**src/rtl/drm_64x8192_arb.sv**
```systemverilog
// Two-requester access controller for the 64x8192 byte-enabled dual-port RAM.
// m0 reads only, m1 reads/writes; reads share the RAM read port round-robin.
module drm_64x8192_arb #(
   parameter int unsigned ADDR_WIDTH = 13,
   parameter int unsigned DATA_WIDTH = 64,
   parameter int unsigned BE_WIDTH   = 8,
   parameter int unsigned CLEAR_EN   = 0
) (
   input  logic                  clk,
   input  logic                  rst,
   input  logic                  m0_req_valid,
   output logic                  m0_req_ready,
   input  logic [ADDR_WIDTH-1:0] m0_req_addr,
   output logic                  m0_rsp_valid,
   output logic [DATA_WIDTH-1:0] m0_rsp_data,
   input  logic                  m1_req_valid,
   output logic                  m1_req_ready,
   input  logic                  m1_req_wr,
   input  logic [ADDR_WIDTH-1:0] m1_req_addr,
   input  logic [DATA_WIDTH-1:0] m1_req_wdata,
   input  logic [BE_WIDTH-1:0]   m1_req_be,
   output logic                  m1_rsp_valid,
   output logic [DATA_WIDTH-1:0] m1_rsp_data,
   output logic                  ram_wr_en,
   output logic [ADDR_WIDTH-1:0] ram_wr_addr,
   output logic [DATA_WIDTH-1:0] ram_wr_data,
   output logic [BE_WIDTH-1:0]   ram_wr_byte_en,
   output logic [ADDR_WIDTH-1:0] ram_rd_addr,
   input  logic [DATA_WIDTH-1:0] ram_rd_data,
   output logic                  busy
);

   localparam logic [0:0] ST_CLEAR = 1'b0;
   localparam logic [0:0] ST_RUN   = 1'b1;
   localparam logic [0:0] ST_RESET = (CLEAR_EN != 0) ? ST_CLEAR : ST_RUN;

   logic [0:0]            state_q, state_d;
   logic [ADDR_WIDTH-1:0] clr_q, clr_d;
   logic                  ptr_q, ptr_d;      // 0 = m0 has priority on a tie
   logic                  rsp0_q, rsp0_d;
   logic                  rsp1_q, rsp1_d;
   logic                  wr_c, cand0_c, cand1_c, gnt0_c, gnt1_c;

   always_ff @(posedge clk) begin
      if (rst) begin
         state_q <= ST_RESET;
         clr_q   <= '0;
         ptr_q   <= 1'b0;
         rsp0_q  <= 1'b0;
         rsp1_q  <= 1'b0;
      end else begin
         state_q <= state_d;
         clr_q   <= clr_d;
         ptr_q   <= ptr_d;
         rsp0_q  <= rsp0_d;
         rsp1_q  <= rsp1_d;
      end
   end

   always_comb begin
      state_d        = state_q;
      clr_d          = clr_q;
      ptr_d          = ptr_q;
      rsp0_d         = 1'b0;
      rsp1_d         = 1'b0;
      wr_c           = 1'b0;
      cand0_c        = 1'b0;
      cand1_c        = 1'b0;
      gnt0_c         = 1'b0;
      gnt1_c         = 1'b0;
      m0_req_ready   = 1'b0;
      m1_req_ready   = 1'b0;
      ram_wr_en      = 1'b0;
      ram_wr_addr    = m1_req_addr;
      ram_wr_data    = m1_req_wdata;
      ram_wr_byte_en = m1_req_be;
      ram_rd_addr    = '0;
      busy           = 1'b0;

      if (rst) begin
         busy = (CLEAR_EN != 0);
      end else begin
         case (state_q)
            ST_CLEAR: begin
               busy           = 1'b1;
               ram_wr_en      = 1'b1;
               ram_wr_addr    = clr_q;
               ram_wr_data    = '0;
               ram_wr_byte_en = '1;
               clr_d          = clr_q + ADDR_WIDTH'(1);
               if (clr_q == '1) state_d = ST_RUN;
            end
            default: begin
               wr_c      = m1_req_valid & m1_req_wr;
               ram_wr_en = wr_c;
               // m0 reading the word m1 is writing waits one cycle for the new data
               cand0_c   = m0_req_valid & ~(wr_c & (m1_req_addr == m0_req_addr));
               cand1_c   = m1_req_valid & ~m1_req_wr;
               if (cand0_c & cand1_c) begin
                  gnt0_c = ~ptr_q;
                  gnt1_c = ptr_q;
                  ptr_d  = ~ptr_q;
               end else begin
                  gnt0_c = cand0_c;
                  gnt1_c = cand1_c;
               end
               m0_req_ready = gnt0_c;
               m1_req_ready = wr_c | gnt1_c;
               if (gnt0_c)      ram_rd_addr = m0_req_addr;
               else if (gnt1_c) ram_rd_addr = m1_req_addr;
               rsp0_d = gnt0_c;
               rsp1_d = gnt1_c;
            end
         endcase
      end
   end

   assign m0_rsp_valid = rsp0_q & ~rst;
   assign m1_rsp_valid = rsp1_q & ~rst;
   assign m0_rsp_data  = ram_rd_data;
   assign m1_rsp_data  = ram_rd_data;

endmodule

```
**config.mk**
```make
export PLATFORM = asap7
export DESIGN_NAME = drm_64x8192_arb
export DESIGN_NICKNAME = d
export VERILOG_FILES = /design/src/rtl/drm_64x8192_arb.sv
export SDC_FILE = /design/constraint.sdc
export NUM_CORES = 1
export LEC_CHECK = 0
export BUFFER_PORTS_ARGS = -buffer_cell BUFx2_ASAP7_75t_R
export CAP_MARGIN = 25
export CORE_ASPECT_RATIO = 1.1
export CORE_MARGIN = 2
export CORE_UTILIZATION = 35
export CORNER = TC
export DETAILED_ROUTE_END_ITERATION = 7
export PLACE_DENSITY = 0.88
export REMOVE_ABC_BUFFERS = 1
export SLEW_MARGIN = 20
export SYNTH_ARGS = -nofsm -noshare
export SYNTH_HDL_FRONTEND = slang
export SYNTH_SLANG_ARGS = --single-unit
```
**constraint.sdc**
```tcl
# times in ps, capacitances in fF
create_clock -name clk -period 540 [get_ports clk]
set_input_delay 27 -clock clk [delete_from_list [all_inputs] [get_ports clk]]
set_output_delay 27 -clock clk [all_outputs]
set_load 2 [all_outputs]
```
======== After elaboration in Yosys (flattened, before gate mapping) ========
Cells that the tools add are included.
storage, ports and cells
  flip-flop bits (word level) ............. 17
  latch bits .............................. 0
  memory bits (writable) .................. 0
  bits in read-only memories .............. 0
  output and inout port bits .............. 232
  memories ................................ 0
operators by class
  add/sub/neg operators ................... 1
  multipliers ............................. 0
  divide/modulo/power cells ............... 0
  order comparisons ....................... 0
  equal/unequal tests ..................... 2
  shifts and indexed selects .............. 0
  mux-type cells .......................... 25
  bitwise logic cells ..................... 13
  reductions and logical operators ........ 3
operators by type and width
  cell                                            count
  2-to-1 mux 64 bit                               2
  2-to-1 mux 13 bit                               6
  2-to-1 mux 8 bit                                2
  2-to-1 mux 1 bit                                15
  adder 13 x 1 -> 13 bit (second input constant)  1
  equality test 13 bit                            1
  equality test 13 bit (second input constant)    1
  bitwise AND 1 bit                               7
  inverter 1 bit                                  5
  OR reduction 2 bit                              2
  AND reduction 2 bit                             1
  OR 1 bit                                        1

======== Depth between registers and ports, before layout ========
  word-level depth ........................ 12
  mapped depth ............................ 6

======== Worst setup path after synthesis ========
OpenSTA, ideal clock, no wires.
  path type ............................... register -> register
  from .................................... register clr_q[5]
  to ...................................... register clr_q[11]
  setup time .............................. 17.3 ps
  arrival time ............................ 253.7 ps
  path slack .............................. 269.0 ps
  stages on the path, launching flop included .. 6
  cell sequence ........................... DFFHQNx1 OR3x1 OR5x1 OR3x1 XOR2x2 AND2x2
on the way
  word-level cells in the longest chain between the ends .. 1
ends and longest elaborated chain
  what                    RTL line  RTL
  from (decl)             38        logic [ADDR_WIDTH-1:0] clr_q, clr_d;
  from (signal assigned)  53        clr_q <= clr_d;
  adder 13 x 1 -> 13 bit  90        clr_d = clr_q + ADDR_WIDTH'(1);
No other way between the ends.
A chain may end at the register's enable or synchronous reset.

======== Final worst setup path ========
  from .................................... input rst
  to ...................................... output ram_wr_data[17]
on the way
  word-level cells in the longest chain between the ends .. 1
ends and longest elaborated chain
  what               RTL line  RTL
  from (decl)        10        input logic rst,
  2-to-1 mux 64 bit  80        if (rst) begin
  to (decl)          26        output logic [DATA_WIDTH-1:0] ram_wr_data,
No other way between the ends.

==> impl_metrics.json <==
{
  "cts_setup_buffers": 0,
  "antenna_cells": 0,
  "drt_iter0_drc": 84,
  "max_slew.worst_pin.slew_ps": 180,
  "io_pins": 399,
  "min-delay-path-class": "input port to flop",
  "die_area_um2": 193,
  "cp-end-kind": "output pin",
  "cts_buffers": 3,
  "tns_ps": 0,
  "p_seq_share_pct": 30.8,
  "drv_slew": 0,
  "synthFlopType": "DFFHQNx1",
  "reg2reg_slack_ps": 255,
  "port_buffers": 206,
  "gp_congestion": 0.635,
  "worstSetupPathType": "input port to output pin",
  "globalRouteOverflowTotal": 0,
  "power_density_nw_per_um2": 2930,
  "critPathRequiredTime_ps": 513,
  "wl_m3_um": 508,
  "layout.cells.non_filler": 501,
  "htreeDepth": 1,
  "synthTopCellsByArea": "BUFx2 30%, AND2x2 18%, DFFHQNx1 14%",
  "cap_violations": 0,
  "arrival_ps": 348,
  "first_pass_iters": 3,
  "cts_tree": "done",
  "fin_nets": 595,
  "start_kind": "input port",
  "clock_latency_ps": 47,
  "synthCells": 358,
  "vias": 3593,
  "yosysTopAreaCellShare_pct": 29.7,
  "clock-root-buffer": "BUFx2",
  "vias_per_cell": 7.17,
  "synth_area_um2": 34.3,
  "die_w_um": 13.4,
  "max_freq_mhz": 2670,
  "hold_viol": 0,
  "postCtsResizedCells": 0,
  "switching_power_uw": 38.9,
  "wl_m4_um": 866,
  "clk_path_buf_depth": 2,
  "power_frac_clock_pct": 21.4,
  "dpl_cell_area_um2": 41.1,
  "synthTopCellsByCount": "140 x BUFx2, 69 x AND2x2, 23 x AO21x1",
  "wl_per_cell_um": 5.20,
  "syn_to_final_growth_pct": 21.2,
  "rows": 37,
  "status": "complete, no violations",
  "swShare_pct": 31.8,
  "clk_pin_slew_ps": 30,
  "synth_area_leader_cell": "BUFx2",
  "core_area_um2": 93.3,
  "synth.most_common_cell": "BUFx2",
  "synthArstFlopShare_pct": 0,
  "p_int_uw": 83.2,
  "grt_max_degree": 92,
  "yosysSeqAreaShare_pct": 14.4,
  "synth-seq-cells": 17,
  "cp_max_fo": 91,
  "post-route-min-period_ps": 375,
  "rsz0062_at_grt": "no",
  "grt_pass1_vias": 3320,
  "ant_nets": 0,
  "yosysWarningCount": 1,
  "finalInstanceArea_um2": 41.6,
  "synth_cell_type_count": 26,
  "dp_cells": 496,
  "drcViolationCount": 0,
  "combPwrFrac_pct": 47.8,
  "grt.total_usage_pct": 15.1,
  "hpwlAfterDp_um": 2370,
  "routed_wl_um": 2610,
  "skew_ps": 4.73,
  "leakage_uw": 0.0353,
  "cts.sinks": 17,
  "holdBufCountCts": 1,
  "setup_viol": 0,
  "drive_above_1_share_pct": 70.5,
  "period_share_pct": 69.4,
  "avgSynthCellArea_um2": 0.0958,
  "die_h_um": 14.4,
  "wl_m2_um": 516,
  "relSlewSlack_pct": 43.7,
  "initial_utilization_pct": 36.8,
  "grt_first_pass_wirelength_um": 3220,
  "num-fill-cells": 488,
  "ir_drop_v": 0.000807
}
## logic make-up (layout without fill, tap and decap cells)
family | after synthesis | after routing | synth area share (%)
flops | 17 | 17 | 14.4
simple gates | 124 | 124 | 32.0
compound gates | 51 | 51 | 16.1
buf+inv | 155 | 224 | 32.3
xor+xnor | 11 | 11 | 5.14
## through the flow
stage	total power (uW)	hold WS [ps]	setup slack [ps]	util, %
2_1_floorplan	65.1	24.1	91.0	-
3_3_place_gp	97.0	51.0	217	44.0
3_5_place_dp	97.3	53.6	208	44.0
4_1_cts	122	15.0	173	44.6
5_1_grt	125	15.1	161	44.6
6_report	122	16.1	165	44.6
## layout make-up
type,instances,area [um2],share of cell area [%]
Timing Repair Buffer,208,15.2,36.6
Tap cell,74,2.16,5.19
Multi-Input combinational cell,186,18.3,44.0
Inverter,12,0.539,1.30
Clock buffer,4,0.423,1.02
Sequential cell,17,4.96,11.9
## state kept, by name, summed over array words and instances, names as in the netlist
register,cells
clr_q,13
ptr_q,1
rsp0_q,1
rsp1_q,1
state_q,1
## layer usage
layer | global-route usage (%) | vias to the layer above | share of wire [%]
M1 | - | 1179 | -
M2 | 18.3 | 1571 | 20
M3 | 13.0 | 493 | 19
M4 | 26.0 | 285 | 33
M5 | 20.7 | 57 | 24
M6 | 5.11 | 8 | 3.6
M7 | 0 | - | 0.038
## power by group through the flow
stage / logic (uW) / clock network [uW] / registers [uW]
floorplan: 26.0 / 0 / 39.2
global placement: 57.8 / 0 / 39.2
detailed placement: 58.1 / 0 / 39.2
CTS: 58.6 / 25.9 / 37.6
global route: 60.8 / 27.1 / 37.6
finish: 58.4 / 26.1 / 37.6
## cell usage in the layout, fill, tap and decap left out, types with 9 or more instances in the layout
master    Yosys  routed
AND2x2       69      69
AND3x1        9       9
AO21x1       23      23
AO32x1       13      13
BUFx2       140     210
DFFHQNx1     17      17
INVx1        11      11
NAND2x1      11      11
NOR2x1       16      16
## final timing paths
check,start,endpoint,depth (start not counted)
setup / recovery,rst,ram_wr_data[17],7
hold / removal,rst,clr_q[4]$_SDFFE_PP0N_,3
setup reg to reg,clr_q[5]$_SDFFE_PP0N_,clr_q[11]$_SDFFE_PP0N_,5
hold reg to reg,clr_q[2]$_SDFFE_PP0N_,clr_q[2]$_SDFFE_PP0N_,2
## worst max-delay path, cell delays in order
cell and delay [ps]:
BUFx2 15, BUFx2 27, INVx1 77, NAND2x1 25, BUFx6f 42, AND2x2 55, BUFx2 25
Power figures use the tool's default switching activity.
